**config.mk**
```make
export PLATFORM = asap7
export DESIGN_NAME = pipe_stage_skid_flat
export DESIGN_NICKNAME = d
export VERILOG_FILES = /design/src/rtl/pipe_stage_skid_pkg.sv /design/src/rtl/pipe_stage_skid_if.sv /design/src/rtl/pipe_entry_reg.sv /design/src/rtl/pipe_stage_skid.sv /design/src/flat_wrapper.sv
export SDC_FILE = /design/constraint.sdc
export NUM_CORES = 1
export LEC_CHECK = 0
export CORE_MARGIN = 1
export CORE_UTILIZATION = 29
export CORNER = WC
export DETAILED_ROUTE_END_ITERATION = 8
export DONT_BUFFER_PORTS = 1
export PLACE_DENSITY = 0.48
export SLEW_MARGIN = 10
export SYNTH_ARGS = -nofsm -noshare
export SYNTH_HDL_FRONTEND = slang
export SYNTH_SLANG_ARGS = --single-unit
```
**constraint.sdc**
```tcl
# times in ps, capacitances in fF
create_clock -name CLK -period 2210 [get_ports CLK]
set_input_delay 110.5 -clock CLK [delete_from_list [all_inputs] [get_ports CLK]]
set_output_delay 110.5 -clock CLK [all_outputs]
set_load 5 [all_outputs]
```
**src/rtl/pipe_stage_skid_pkg.sv**
```systemverilog
// rtl/pipe_stage_skid_pkg.sv - shared stage types, widths and stage-state encoding
// Control fields sit in the struct LSBs so the stage can zero them without knowing the layout.
package pipe_stage_skid_pkg;

    // Encoding is {skid_valid, main_valid}; 2'b10 has no name because it must never occur.
    typedef enum logic [1:0] {
        EMPTY = 2'b00,
        BUSY  = 2'b01,
        FULL  = 2'b11
    } stage_state_e;

    typedef struct packed {
        logic [3:0] rsvd;
        logic       halt;
        logic       dwen;
        logic       dren;
        logic       regwr;
    } ctrl_t;

    typedef struct packed {
        logic [31:0] pc;
        logic [31:0] rs_val;
        logic [31:0] rt_val;
        logic [15:0] imm;
        logic [7:0]  alu_op;
        ctrl_t       ctrl;
    } id_ex_t;

    typedef struct packed {
        logic [31:0] alu_out;
        logic [31:0] store_val;
        logic [4:0]  wsel;
        logic [2:0]  pad;
        ctrl_t       ctrl;
    } ex_mem_t;

    localparam int CTRL_BITS      = $bits(ctrl_t);
    localparam int ID_EX_W        = $bits(id_ex_t);
    localparam int EX_MEM_W       = $bits(ex_mem_t);
    localparam int DEFAULT_DATA_W = ID_EX_W;
    localparam int DEFAULT_CTRL_W = CTRL_BITS;
    localparam int DEFAULT_CNT_W  = 16;

endpackage

```
**src/rtl/pipe_stage_skid_if.sv**
```systemverilog
// rtl/pipe_stage_skid_if.sv - valid/ready payload stream between pipeline stages
interface pipe_stage_skid_if #(
    parameter int DATA_W = 128
);
    logic              tvalid;
    logic              tready;
    logic [DATA_W-1:0] tdata;

    modport master (output tvalid, output tdata, input tready);
    modport slave  (input tvalid, input tdata, output tready);
endinterface

```
**src/rtl/pipe_entry_reg.sv**
```systemverilog
// rtl/pipe_entry_reg.sv - one payload register with load, control-bit clear and async reset
module pipe_entry_reg #(
    parameter int DATA_W = 128,
    parameter int CTRL_W = 8
) (
    input  logic              CLK,
    input  logic              RST,
    input  logic              load,
    input  logic              clr,
    input  logic [DATA_W-1:0] d,
    output logic [DATA_W-1:0] q
);

    logic [DATA_W-1:0] q_squashed;

    always_comb begin
        q_squashed = q;
        for (int i = 0; i < CTRL_W; i++) begin
            q_squashed[i] = 1'b0;
        end
    end

    // Clear wins over load so a flushed payload never re-enters with live control bits.
    always_ff @(posedge CLK or posedge RST) begin
        if (RST) begin
            q <= '0;
        end else if (clr) begin
            q <= q_squashed;
        end else if (load) begin
            q <= d;
        end
    end

endmodule

```
**src/rtl/pipe_stage_skid.sv**
```systemverilog
// rtl/pipe_stage_skid.sv - two-entry skid pipeline stage with flush and stall counter
module pipe_stage_skid
    import pipe_stage_skid_pkg::*;
#(
    parameter int DATA_W = DEFAULT_DATA_W,
    parameter int CTRL_W = DEFAULT_CTRL_W,
    parameter int CNT_W  = DEFAULT_CNT_W
) (
    input  logic                 CLK,
    input  logic                 RST,
    pipe_stage_skid_if.slave     up,
    pipe_stage_skid_if.master    dn,
    input  logic                 flush,
    input  logic                 clr_cnt,
    output logic [CNT_W-1:0]     stall_cnt
);

    if (CTRL_W < 1 || DATA_W < CTRL_W) begin : g_bad_width
        $error("pipe_stage_skid: need DATA_W >= CTRL_W >= 1");
    end

    stage_state_e      state;
    logic              main_valid;
    logic              skid_valid;
    logic              accept;
    logic              emit;
    logic              main_load;
    logic              main_from_skid;
    logic              skid_load;
    logic              entry_clr;
    logic [DATA_W-1:0] main_q;
    logic [DATA_W-1:0] skid_q;
    logic [DATA_W-1:0] main_d;

    assign main_valid = state[0];
    assign skid_valid = state[1];

    // in_ready comes straight from a flop, so upstream never sees a combinational path from dn.
    assign up.tready = ~skid_valid;
    assign dn.tvalid = main_valid;
    assign dn.tdata  = main_q;

    assign accept = up.tvalid & ~skid_valid;
    assign emit   = main_valid & dn.tready;

    always_comb begin
        main_load      = 1'b0;
        main_from_skid = 1'b0;
        skid_load      = 1'b0;
        case (state)
            EMPTY: main_load = accept;
            BUSY: begin
                if (accept && emit) begin
                    main_load = 1'b1;
                end else if (accept) begin
                    skid_load = 1'b1;
                end
            end
            FULL: begin
                main_load      = emit;
                main_from_skid = emit;
            end
            default: ;
        endcase
        entry_clr = flush && (state != EMPTY);
    end

    assign main_d = main_from_skid ? skid_q : up.tdata;

    always_ff @(posedge CLK or posedge RST) begin
        if (RST) begin
            state <= EMPTY;
        end else if (flush) begin
            state <= EMPTY;
        end else begin
            case (state)
                EMPTY: if (accept) state <= BUSY;
                BUSY: begin
                    if (accept && !emit) begin
                        state <= FULL;
                    end else if (!accept && emit) begin
                        state <= EMPTY;
                    end
                end
                FULL: if (emit) state <= BUSY;
                default: state <= EMPTY;
            endcase
        end
    end

    always_ff @(posedge CLK or posedge RST) begin
        if (RST) begin
            stall_cnt <= '0;
        end else if (clr_cnt) begin
            stall_cnt <= '0;
        end else if (main_valid && !dn.tready && !flush && (stall_cnt != {CNT_W{1'b1}})) begin
            stall_cnt <= stall_cnt + 1'b1;
        end
    end

    pipe_entry_reg #(.DATA_W(DATA_W), .CTRL_W(CTRL_W)) u_main (
        .CLK  (CLK),
        .RST  (RST),
        .load (main_load),
        .clr  (entry_clr),
        .d    (main_d),
        .q    (main_q)
    );

    pipe_entry_reg #(.DATA_W(DATA_W), .CTRL_W(CTRL_W)) u_skid (
        .CLK  (CLK),
        .RST  (RST),
        .load (skid_load),
        .clr  (entry_clr),
        .d    (up.tdata),
        .q    (skid_q)
    );

    a_no_skid_only: assert property (@(posedge CLK) disable iff (RST) !(skid_valid && !main_valid));

endmodule

```
**src/flat_wrapper.sv**
```systemverilog
// flat-port wrapper written by rule: the top's interface ports become plain ports
module pipe_stage_skid_flat import pipe_stage_skid_pkg::*;
#(
    parameter int DATA_W = DEFAULT_DATA_W,
    parameter int CTRL_W = DEFAULT_CTRL_W,
    parameter int CNT_W  = DEFAULT_CNT_W
)
  (CLK, RST, flush, clr_cnt, stall_cnt, up_tvalid, up_tdata, up_tready, dn_tvalid, dn_tdata, dn_tready);
  pipe_stage_skid_if #(.DATA_W(DATA_W)) up_i ();
  pipe_stage_skid_if #(.DATA_W(DATA_W)) dn_i ();
  input  logic CLK;
  input  logic RST;
  input  logic flush;
  input  logic clr_cnt;
  output logic [CNT_W-1:0] stall_cnt;
  input wire logic [$bits(up_i.tvalid)-1:0] up_tvalid;
  input wire logic [$bits(up_i.tdata)-1:0] up_tdata;
  output wire logic [$bits(up_i.tready)-1:0] up_tready;
  output wire logic [$bits(dn_i.tvalid)-1:0] dn_tvalid;
  output wire logic [$bits(dn_i.tdata)-1:0] dn_tdata;
  input wire logic [$bits(dn_i.tready)-1:0] dn_tready;
  assign up_i.tvalid = up_tvalid;
  assign up_i.tdata = up_tdata;
  assign up_tready = up_i.tready;
  assign dn_tvalid = dn_i.tvalid;
  assign dn_tdata = dn_i.tdata;
  assign dn_i.tready = dn_tready;
  pipe_stage_skid #(.DATA_W(DATA_W), .CTRL_W(CTRL_W), .CNT_W(CNT_W)) u_core (.CLK(CLK), .RST(RST), .up(up_i), .dn(dn_i), .flush(flush), .clr_cnt(clr_cnt), .stall_cnt(stall_cnt));
endmodule
```
==> key figures, run 1 <==
Final layout
  • Share of cells above drive strength 1: 31.9%
  • Commonest non-fill, non-tap cells in the layout: INVx1 (287), DFFASRHQNx1 (274), TIEHIx1 (274)
  • Area delta synth->final: 12.6%
  • Diodes inserted: 0
  • Most common cell after layout, fill and taps aside: INVx1
  • NumNets Final: 2004

Logic synthesis
  • Adder-cell area share of the yosys netlist: 0%
  • XOR/XNOR share of the synthesized area: 0%
  • Synth top area cells: DFFASRHQNx1 (45%), AO31x2 (12%), OA21x2 (11%), OAI21x1 (6.4%), OR4x1 (5.9%)
  • Ys async rst share: 100%
  • Sequential area share after synthesis: 45.0%
  • Compound-gate portion of the synthesized area: 31.6%
  • Largest family of logic cells by synthesized area: compound AO/OA/AOI/OAI gates
  • Simple-Gate Fraction of Synth Area: 12.6%
  • Synth top area share: 45.0%
  • Synth cell types: 32
  • Mean Syn Cell Area: 0.149 µm²
  • Synthesized instance count: 1548
  • YS warnings: 1
  • Main synth FF type: DFFASRHQNx1
  • Seq cells post-synth: 274
  • Mapped Area: 231 µm²
  • Area leader, netlist: DFFASRHQNx1

Clock network
  • Clock network latency to the later pin of the worst-skew pair: 129 ps
  • Clock-pin slew reported for the worst setup and hold paths after clock tree synthesis: 23 ps
  • CTS tree: built
  • TritonCTS buffer count: 19
  • # resized after CTS: 0
  • Post-CTS Setup Bufs: 0
  • Clock buffer depth: 3
  • Root Buffer: BUFx8
  • H-tree Lvls: 1
  • Clock sink count: 274

Power
  • Power Density: 1250 mW/mm²
  • VDD IR max: 0.476 mV
  • Leak: 2270 nW

Timing
  • Fmax: 1.32 GHz
  • Fin crit share: 34.3%
  • RSZ-0062 raised after global routing: no
  • Max Slew Vio Count: 0
  • Min Tclk post-route: 757 ps
  • # setup viols final: 0
  • Worst rel slew slack: 19.4%
  • Setup tns final: 0 ps
  • Layout Skew: 12.2 ps
  • Final hold vios: 0
  • Actual slew at the worst max-slew pin: 258 ps
  • Final worst setup slack: 1453 ps

Global routing
  • Number of global-route vias before repair: 14300
  • GR Layer Usage M4: 2.42%
  • GR Overflow Total: 0
  • Tot GR Track Use: 7.85%
  • M2 GRT Util: 17.8%
  • Pin count of the biggest net entering global routing: 79
  • GR peak layer: M2
  • Grt M3 use: 16.1%
  • First-pass GRT wire length: 8970 µm

Placed design
  • Post-DP HPWL: 3710 µm
  • Number of buffers added on ports: 0
  • Place WS: 1472 ps
  • Final GP Congestion: 0.541

Floorplan
  • # rows: 104
  • Io pins: 280
  • Die height: 30.2 µm
  • Die Wd: 30.2 µm
  • Initial Utilization: 29.2%
  • Core ar.: 790 µm²
  • Die ar.: 912 µm²

Worst hold path
  • Worst Hold Class: primary input to flop
  • Hold path startpoint: up_tdata[86]

Run status
  • Outcome: completed

Routing
  • Routed Antenna Nets: 0
  • DR DRC count: 0
  • Total number of vias: 15800
  • DR pass1 iterations: 4
  • Average via count per standard cell: 7.39
  • Routed Wire Length: 6100 µm
  • Detail-routed net length per standard cell: 2.85 µm
  • Initial DRC count: 249

Worst setup path
  • Crit Path Category: flop to flop
  • Required @ worst endpoint: 2306 ps
  • Worst Setup SP: u_core.state[1]
  • CP Launch Type: flop
  • Most Frequent Cell on Critical Path: BUFx3
  • Critical-path top delay cell: BUFx3
  • Worst-path fanout max: 41
  • Crit path largest cell delay: 134 ps
  • Critical Path Sink Type: flop
  • Reg2reg start: u_core.state[1]
  • Worst Path Arrival: 853 ps
  • Crit-path cells: BUFx2, NAND2x1, OR2x2, BUFx3, BUFx3, OA21x2

Job
  • MaxCap Viol Count: 0
state kept, by name, indices dropped and copies added, names as in the netlist:
name and flops:
u_core.state 2, u_core.u_skid.q 128, u_core.u_main.q 128, u_core.stall_cnt 16
worst paths after layout:
kind,endpoint,slack (ps),cells past startpoint
setup / recovery,u_core.u_skid.q[79],1453,6
hold / removal,u_core.u_main.q[86],8,3
setup reg to reg,u_core.u_skid.q[79],1453,6
hold reg to reg,u_core.u_main.q[6],84,1
max in group asynchronous,u_core.u_skid.q[66],1816,4
min in group asynchronous,u_core.u_main.q[19],16,2
worst max-delay path: cells and delay by family, from the launching register on:
| kind | cells | cell delay [ps] |
|---|---|---|
| buffers and inverters | 3 | 339 |
| flip-flops | 1 | 92 |
| AO/OA/AOI/OAI | 1 | 64 |
| AND/OR/NAND/NOR | 2 | 184 |
layer usage:
| metal | share of wire [%] | routed length (µm) |
|---|---|---|
| M2 | 38 | 2330 |
| M3 | 49 | 2960 |
| M4 | 9.0 | 547 |
| M5 | 4.3 | 260 |
| M6 | 0 | 0 |
| M7 | 0 | 0 |
Yosys cell counts, types with 2 or more instances:
cell,count
BUFx3,20
OA21x2,252
BUFx2,114
INVx1,289
NAND2x1,125
OR5x1,2
OA211x2,2
AO22x1,8
OR3x1,7
AO21x2,2
AOI21x1,7
NOR2x1,9
AO21x1,7
AND3x1,6
OR4x1,133
AND5x1,2
OAI21x1,126
BUFx6f,13
OR2x2,5
AO31x2,120
NOR3x1,4
OR4x2,5
DFFASRHQNx1,274
OAI22x1,8
layout make-up:
type                       count  area [µm²]
fill                        3711         530
clock buffer                  27        7.01
sequential                   274         104
multi-input combinational    836         102
tap                          261        7.61
timing repair buffer         176        14.2
tie                          274        12.0
inverter                     289        12.7
clock inverter                 4       0.365
report_power, final:
group | internal [mW] | switching [mW] | total, mW
logic | 0.0351 | 0.0493 | 0.0859
clock network | 0.0524 | 0.0440 | 0.0965
registers | 0.126 | 0.0148 | 0.141
total | 0.213 | 0.108 | 0.323
what timing repair did:
item                                    4_1_cts  5_1_grt
endpoints found under the hold margin       212        9
endpoints found under the setup margin        0        0
hold buffers                                134        9
metrics by stage:
stage | cell area (µm²) | hold slack (ps) | utilization, % | total power, mW | std cells
final | 260 | 8.22 | 32.9 | 0.323 | 2141
after global routing | 260 | 0.0627 | 32.9 | 0.334 | 2141
after CTS | 258 | 0.0305 | 32.7 | 0.325 | 2130
after detailed placement | 241 | 83.3 | 30.5 | 0.224 | 1965
after global placement | 241 | 83.3 | 30.5 | 0.224 | 1965
after floorplan | 243 | 79.8 | - | 0.218 | 1821
kinds of logic (layout without fill, tap and decap cells):
group,after synthesis,after routing
AO/OA/AOI/OAI,534,534
buffers and inverters,437,496
AND/OR/NAND/NOR,302,302
flip-flops,274,274
other,1,274
(Power assumes the default switching activity.)
==> run 2: changes to the inputs <==
--- a/config.mk
+++ b/config.mk
@@ -5,12 +5,13 @@
 export SDC_FILE = /design/constraint.sdc
 export NUM_CORES = 1
 export LEC_CHECK = 0
+export ABC_AREA = 1
 export CORE_MARGIN = 1
 export CORE_UTILIZATION = 29
 export CORNER = WC
 export DETAILED_ROUTE_END_ITERATION = 8
 export DONT_BUFFER_PORTS = 1
-export PLACE_DENSITY = 0.48
+export PLACE_DENSITY = 0.49
 export SLEW_MARGIN = 10
 export SYNTH_ARGS = -nofsm -noshare
 export SYNTH_HDL_FRONTEND = slang
==> constraint.sdc (replaced) <==
# times in ps, capacitances in fF
create_clock -name CLK -period 680 [get_ports CLK]
set_input_delay 34 -clock CLK [delete_from_list [all_inputs] [get_ports CLK]]
set_output_delay 34 -clock CLK [all_outputs]
set_load 5 [all_outputs]
==> run 2 against run 1 <==
  * Wire length is 26% lower
  * Clock power increased to 3.2 times the previous value
  * Via count is 8.1% lower
  * Critical path type unchanged
==> key figures, run 2 <==
Routing
  • Detail-routed net length per standard cell: 1.87 µm (-34%)
  • Routed Wire Length: 4540 µm (-26%)
  • M2 WL: 1820 µm (-22%)
  • Average via count per standard cell: 5.99 (-19%)
  • WL M4: 401 µm (-27%)
  • Total number of vias: 14500 (-8.1%)
  • DR DRC count: 0 (unchanged)
  • Routed Antenna Nets: 0 (unchanged)
  • M3 wire len: 2120 µm (-28%)
  • Top Metal Used: M5
  • Initial DRC count: 261 (+4.8%)
  • DR pass1 iterations: 3 (-1)

Floorplan
  • Die ar.: 815 µm² (-11%)
  • Die Wd: 28.6 µm (-5.4%)
  • Initial Utilization: 29.2% (-0.036 points)
  • # rows: 98 (-5.8%)
  • Die height: 28.6 µm (-5.4%)
  • Io pins: 280 (unchanged)
  • Core ar.: 702 µm² (-11%)

Timing
  • Fin crit share: 80.2% (+46 points)
  • Final worst setup slack: 134 ps (-1318 ps)
  • Setup tns final: 0 ps (unchanged)
  • Min Tclk post-route: 546 ps (-212 ps)
  • RSZ-0062 raised after global routing: no
  • # setup viols final: 0 (unchanged)
  • Max Slew Vio Count: 0 (unchanged)
  • Final hold vios: 0 (unchanged)
  • Worst rel slew slack: 34.0% (+15 points)
  • Layout Skew: 10.6 ps (-1.59 ps)
  • Fmax: 1.83 GHz (+39%)
  • Actual slew at the worst max-slew pin: 211 ps (-46.7 ps)

Worst setup path
  • Crit-path cells: INVx3, NAND2x2, NOR2x2, AND2x4, BUFx6f, NOR2x1, AO21x1, BUFx2
  • R2R Setup Slk: 134 ps (-1318 ps)
  • FF-to-FF path depth: 8 (+2)
  • Top cell family by delay on the critical path: simple AND/OR/NAND/NOR gates
  • Reg-to-reg endpoint: u_core.u_skid.q[57]
  • Crit Path Category: flop to flop
  • Worst Path Buf+Inv: 3 (unchanged)
  • Worst Path Arrival: 661 ps (-192 ps)
  • Critical-path top delay cell: DFFASRHQNx1
  • Reg2reg start: u_core.state[0]
  • CP Launch Type: flop
  • Crit path largest cell delay: 117 ps (-17 ps)
  • Required @ worst endpoint: 796 ps (-1510 ps)
  • Worst-path fanout max: 51 (+24%)
  • Critical Path Sink Type: flop

Logic synthesis
  • Synth top area cells: DFFASRHQNx1 (51%), NOR2x1 (12%), AO21x1 (11%), OAI21x1 (7.8%), NAND2x1 (5.8%)
  • Synth top area share: 50.8% (+5.7 points)
  • Mapped Area: 205 µm² (-11%)
  • Synth cell types: 29 (-9.4%)
  • Sequential area share after synthesis: 50.8% (+5.7 points)
  • Main synth FF type: DFFASRHQNx1
  • Top-count cell post-synth: NOR2x1
  • Synthesized instance count: 1403 (-9.4%)
  • Mean Syn Cell Area: 0.146 µm² (-2.1%)
  • Ys async rst share: 100% (unchanged)
  • Seq cells post-synth: 274 (unchanged)
  • YS warnings: 1 (unchanged)
  • Commonest cells post-synth: NOR2x1 (275), DFFASRHQNx1 (274), AO21x1 (256)
  • Area leader, netlist: DFFASRHQNx1

Placed design
  • Place WS: 164 ps (-1308 ps)
  • Number of buffers added on ports: 0 (unchanged)
  • Post-DP HPWL: 3030 µm (-19%)
  • Final GP Congestion: 0.522 (-3.4%)

Final layout
  • Share of cells above drive strength 1: 29.1% (-2.8 points)
  • Most common cell after layout, fill and taps aside: BUFx2
  • Biggest regs: u_core.u_main.q: 128 flops, u_core.u_skid.q: 128 flops, u_core.stall_cnt: 16 flops
  • Diodes inserted: 0 (unchanged)
  • NumNets Final: 2306 (+15%)
  • Commonest non-fill, non-tap cells in the layout: BUFx2 (543), NOR2x1 (275), DFFASRHQNx1 (274), TIEHIx1 (274), AO21x1 (256)
  • Area delta synth->final: 28.8%

Power
  • Power Density: 6880 mW/mm² (+450%)
  • VDD IR max: 2.58 mV (+440%)
  • Leak: 2310 nW (+1.6%)

Clock network
  • Clock-pin slew reported for the worst setup and hold paths after clock tree synthesis: 22 ps (about the same)
  • H-tree Lvls: 1 (unchanged)
  • CTS tree: built
  • Clock buffer depth: 3 (unchanged)
  • Clock sink count: 274 (unchanged)
  • Post-CTS Setup Bufs: 0 (unchanged)
  • TritonCTS buffer count: 19 (unchanged)
  • Root Buffer: BUFx8
  • Clock network latency to the later pin of the worst-skew pair: 126 ps (-3 ps)

Global routing
  • Number of global-route vias before repair: 13100 (-8.1%)
  • GR Overflow Total: 0 (unchanged)
  • Pin count of the biggest net entering global routing: 65 (-18%)
  • First-pass GRT wire length: 7080 µm (-21%)
  • Tot GR Track Use: 6.56% (-1.3 points)

Job
  • MaxCap Viol Count: 0 (unchanged)

Run status
  • Outcome: completed

Worst hold path
  • Worst Hold Class: primary input to async pin
## run 2: changes by cell type after synthesis, sizes merged, moves of 119 or more
cell  change
AO31    -119
OR4     -138
INV     -122
NOR2    +268
AO21    +247
OA21    -250
## run 2: how the worst max path moves through the flow
stage	startpoint	end	slack (ps)	cells past startpoint
after floorplan	RST	u_core.stall_cnt[0]	219	1
after global placement	u_core.state[0]	u_core.u_skid.q[0]	164	6
after detailed placement	u_core.state[0]	u_core.u_skid.q[0]	164	6
after CTS	u_core.state[0]	u_core.u_skid.q[0]	134	7
after global routing	u_core.state[0]	u_core.u_skid.q[0]	110	7
final	u_core.state[0]	u_core.u_skid.q[57]	134	8
## run 2: layout make-up
class | instances | area, µm²
Multi-Input combinational cell | 874 | 83.5
Timing Repair Buffer | 562 | 42.2
Tap cell | 246 | 7.17
Clock inverter | 7 | 0.642
Clock buffer | 26 | 6.69
Sequential cell | 274 | 104
Inverter | 167 | 7.48
Fill cell | 3446 | 438
Tie cell | 274 | 12.0
## run 2: metrics by stage
step	hold WS, ps	instances	total power, mW	area (µm²)	utilization, %
6_report	5.90	2430	1.81	264	37.6
2_1_floorplan	44.6	1676	1.35	216	-
3_3_place_gp	30.0	1871	1.39	218	31.0
4_1_cts	-45.9	2287	1.82	253	36.1
5_1_grt	5.70	2430	1.89	264	37.6
3_5_place_dp	30.4	1871	1.39	218	31.0
## run 2: logic make-up (layout without fill, tap and decap cells)
logic type / Yosys count / in the layout / synth area share [%]
compound gates: 421 / 421 / 20.6
buf+inv: 254 / 762 / 8.38
xor+xnor: 3 / 3 / 0.235
simple gates: 450 / 450 / 20.0
other cells: 1 / 274 / 0.0214
flops: 274 / 274 / 50.8
## run 2: what timing repair did
action                                 CTS  global route
hold buffers                           383           143
setup endpoints to repair                0             0
endpoints found under the hold margin  348           143
## run 2: worst reg2reg max path, stage by stage, from the launching register on
cell and delay, ps:
DFFASRHQNx1 117, INVx3 48, NAND2x2 28, NOR2x2 34, AND2x4 82, BUFx6f 87, NOR2x1 70, AO21x1 39
BUFx2 30
## run 2: metal layers
| metal | GRT usage (%) | vias up |
|---|---|---|
| M7 | 0 | - |
| M2 | 15.4 | 8047 |
| M1 | - | 5676 |
| M5 | 1.67 | 0 |
| M6 | 0 | 0 |
| M3 | 12.6 | 641 |
| M4 | 2.60 | 180 |
## run 2: power by group
part | internal [mW] | total (mW) | switching (mW)
Clock | 0.165 | 0.305 | 0.140
Combinational | 0.313 | 0.809 | 0.495
Sequential | 0.612 | 0.698 | 0.0851
Total | 1.09 | 1.81 | 0.721
==> run 3: changes to the inputs <==
--- a/config.mk
+++ b/config.mk
@@ -11,7 +11,7 @@
 export CORNER = WC
 export DETAILED_ROUTE_END_ITERATION = 8
 export DONT_BUFFER_PORTS = 1
-export PLACE_DENSITY = 0.49
+export PLACE_DENSITY = 0.48
 export SLEW_MARGIN = 10
 export SYNTH_ARGS = -nofsm -noshare
 export SYNTH_HDL_FRONTEND = slang
==> constraint.sdc (replaced) <==
# times in ps, capacitances in fF
create_clock -name CLK -period 558 [get_ports CLK]
set_input_delay 27.9 -clock CLK [delete_from_list [all_inputs] [get_ports CLK]]
set_output_delay 27.9 -clock CLK [all_outputs]
set_load 5 [all_outputs]
==> run 3 against run 2 <==
  * Sequential cell count did not move
  * Hold slack improved by 1.8 ps
  * Largest power group unchanged
  * Global-route usage up 0.063 points
  * Largest cell class unchanged
  * Clock-buffer cell count grew 5
  * Sequential power rose by 22%
  * Cell count rose by 2.1%
  * Critical endpoint is now u_core.u_main.q[97]
  * Setup slack got worse by 73 ps
==> key figures, run 3 (synthesis results as in run 2) <==
Timing
  • Fin crit share: 89.1% (+8.8 points)
  • # setup viols final: 0 (unchanged)
  • Layout Skew: 13.3 ps (+2.76 ps)
  • RSZ-0062 raised after global routing: no
  • Max Slew Vio Count: 0 (unchanged)
  • Final hold vios: 0 (unchanged)
  • Final worst setup slack: 61.1 ps (-73.4 ps)
  • Setup tns final: 0 ps (unchanged)
  • Fmax: 2.01 GHz (+9.8%)
  • Min Tclk post-route: 497 ps (-48.6 ps)
  • Worst rel slew slack: 27.5% (-6.5 points)
  • Actual slew at the worst max-slew pin: 232 ps (+20.8 ps)

Routing
  • Initial DRC count: 364 (+39%)
  • Detail-routed net length per standard cell: 1.85 µm (-0.83%)
  • DR pass1 iterations: 4 (+1)
  • Routed Antenna Nets: 0 (unchanged)
  • DR DRC count: 0 (unchanged)
  • Total number of vias: 14700 (+0.78%)
  • Routed Wire Length: 4590 µm (+1.3%)
  • Average via count per standard cell: 5.91 (-1.3%)

Power
  • Power Density: 8270 mW/mm² (+20%)
  • VDD IR max: 3.02 mV (+17%)
  • Leak: 2380 nW (+2.8%)

Floorplan
  • Initial Utilization: 29.2% (unchanged)
  • Core ar.: 702 µm² (unchanged)
  • Die ar.: 815 µm² (unchanged)
  • Die height: 28.6 µm (unchanged)
  • Io pins: 280 (unchanged)
  • Die Wd: 28.6 µm (unchanged)
  • # rows: 98 (unchanged)

Final layout
  • Area delta synth->final: 30.6%
  • Commonest non-fill, non-tap cells in the layout: BUFx2 (590), NOR2x1 (275), DFFASRHQNx1 (274), TIEHIx1 (274), AO21x1 (256)
  • Fillcell total: 3475 (+0.84%)
  • Most common cell after layout, fill and taps aside: BUFx2
  • Share of cells above drive strength 1: 30.7% (+1.6 points)
  • Diodes inserted: 0 (unchanged)
  • Biggest regs: u_core.u_main.q: 128 flops, u_core.u_skid.q: 128 flops, u_core.stall_cnt: 16 flops
  • NumNets Final: 2358 (+2.3%)

Worst setup path
  • Top cell family by delay on the critical path: buffers and inverters
  • FF-to-FF path depth: 8 (unchanged)
  • CP Launch Type: flop
  • CP Depth: 8 (unchanged)
  • Required @ worst endpoint: 646 ps (-150 ps)
  • Crit path largest cell delay: 117 ps (about the same)
  • Crit Path Category: flop to flop
  • Crit-path cells: NOR2x1, AND2x2, BUFx6f, BUFx6f, NOR2x1, BUFx2, AO21x1, OAI21x1
  • Critical Path Sink Type: flop
  • Worst-path fanout max: 40 (-22%)
  • Critical-path top delay cell: DFFASRHQNx1
  • Worst Path Buf+Inv: 3 (unchanged)
  • Worst Path Arrival: 585 ps (-77 ps)

Clock network
  • TritonCTS buffer count: 18 (-1)
  • Post-CTS Setup Bufs: 0 (unchanged)
  • Clock-pin slew reported for the worst setup and hold paths after clock tree synthesis: 23 ps (about the same)
  • Clock sink count: 274 (unchanged)
  • Clock network latency to the later pin of the worst-skew pair: 128 ps (+3 ps)
  • CTS tree: built
  • H-tree Lvls: 1 (unchanged)
  • Root Buffer: BUFx8
  • Clock buffer depth: 3 (unchanged)

Worst hold path
  • Worst Hold Class: primary input to flop
  • Hold Path Depth: 6

Placed design
  • Post-DP HPWL: 3110 µm (+2.7%)
  • Number of buffers added on ports: 0 (unchanged)
  • Place WS: 83.6 ps (-80.2 ps)
  • Final GP Congestion: 0.522 (about the same)

Global routing
  • First-pass GRT wire length: 7130 µm (+0.71%)
  • GR Overflow Total: 0 (unchanged)
  • Tot GR Track Use: 6.62% (+0.063 points)
  • Number of global-route vias before repair: 13100 (-0.061%)
  • Pin count of the biggest net entering global routing: 81 (+25%)

Job
  • MaxCap Viol Count: 0 (unchanged)

Run status
  • Outcome: completed
-- run 3: where the power goes --
group | internal (mW) | switching, mW | leakage (nW) | total [mW]
registers | 0.746 | 0.105 | 632 | 0.852
clock network | 0.200 | 0.162 | 146 | 0.362
logic | 0.389 | 0.604 | 1600 | 0.995
-- run 3: final timing paths --
check	endpoint	slack [ps]	start
max	u_core.u_main.q[97]	61	u_core.state[0]
min in group asynchronous	u_core.u_skid.q[22]	28	RST
max in group asynchronous	u_core.u_skid.q[13]	435	RST
max reg2reg	u_core.u_main.q[97]	61	u_core.state[0]
min	u_core.u_main.q[94]	8	up_tdata[94]
min reg2reg	u_core.u_main.q[2]	83	u_core.u_main.q[2]
-- run 3: cell type report --
cell class	instances	area (µm²)	area share [%]
inverters	167	7.48	2.80
multi-input cells	874	83.5	31.2
flip-flops and latches	274	104	38.9
clock buffers	31	7.00	2.62
repair buffers	615	46.2	17.3
well taps	246	7.17	2.69
tie cells	274	12.0	4.49
-- run 3: worst min-delay path: stages --
cell and delay, ps:
BUFx2 23, BUFx2 26, BUFx2 29, NOR2x1 15
AO21x1 23, OAI21x1 13
-- run 3: metal layers --
metal,wire length (µm),GRT usage [%],vias up
M7,0,0,-
M6,0,0,0
M5,169,1.59,0
M4,430,2.75,166
M3,2160,12.9,690
M2,1840,15.2,8023
M1,-,-,5779
-- run 3: timing repair --
action                                  CTS  global route
hold buffers                            386           180
endpoints found under the setup margin    0             0
hold endpoints to repair                396           179
-- run 3: stage by stage --
stage | std cells | hold WS (ps) | utilization (%) | area, µm² | total power [mW]
CTS | 2301 | -53.7 | 36.2 | 254 | 2.21
finish | 2481 | 7.71 | 38.1 | 267 | 2.21
global route | 2481 | -0.324 | 38.1 | 267 | 2.30
global placement | 1884 | 23.5 | 31.2 | 219 | 1.69
detailed placement | 1884 | 24.1 | 31.2 | 219 | 1.70
floorplan | 1676 | 38.5 | - | 216 | 1.65
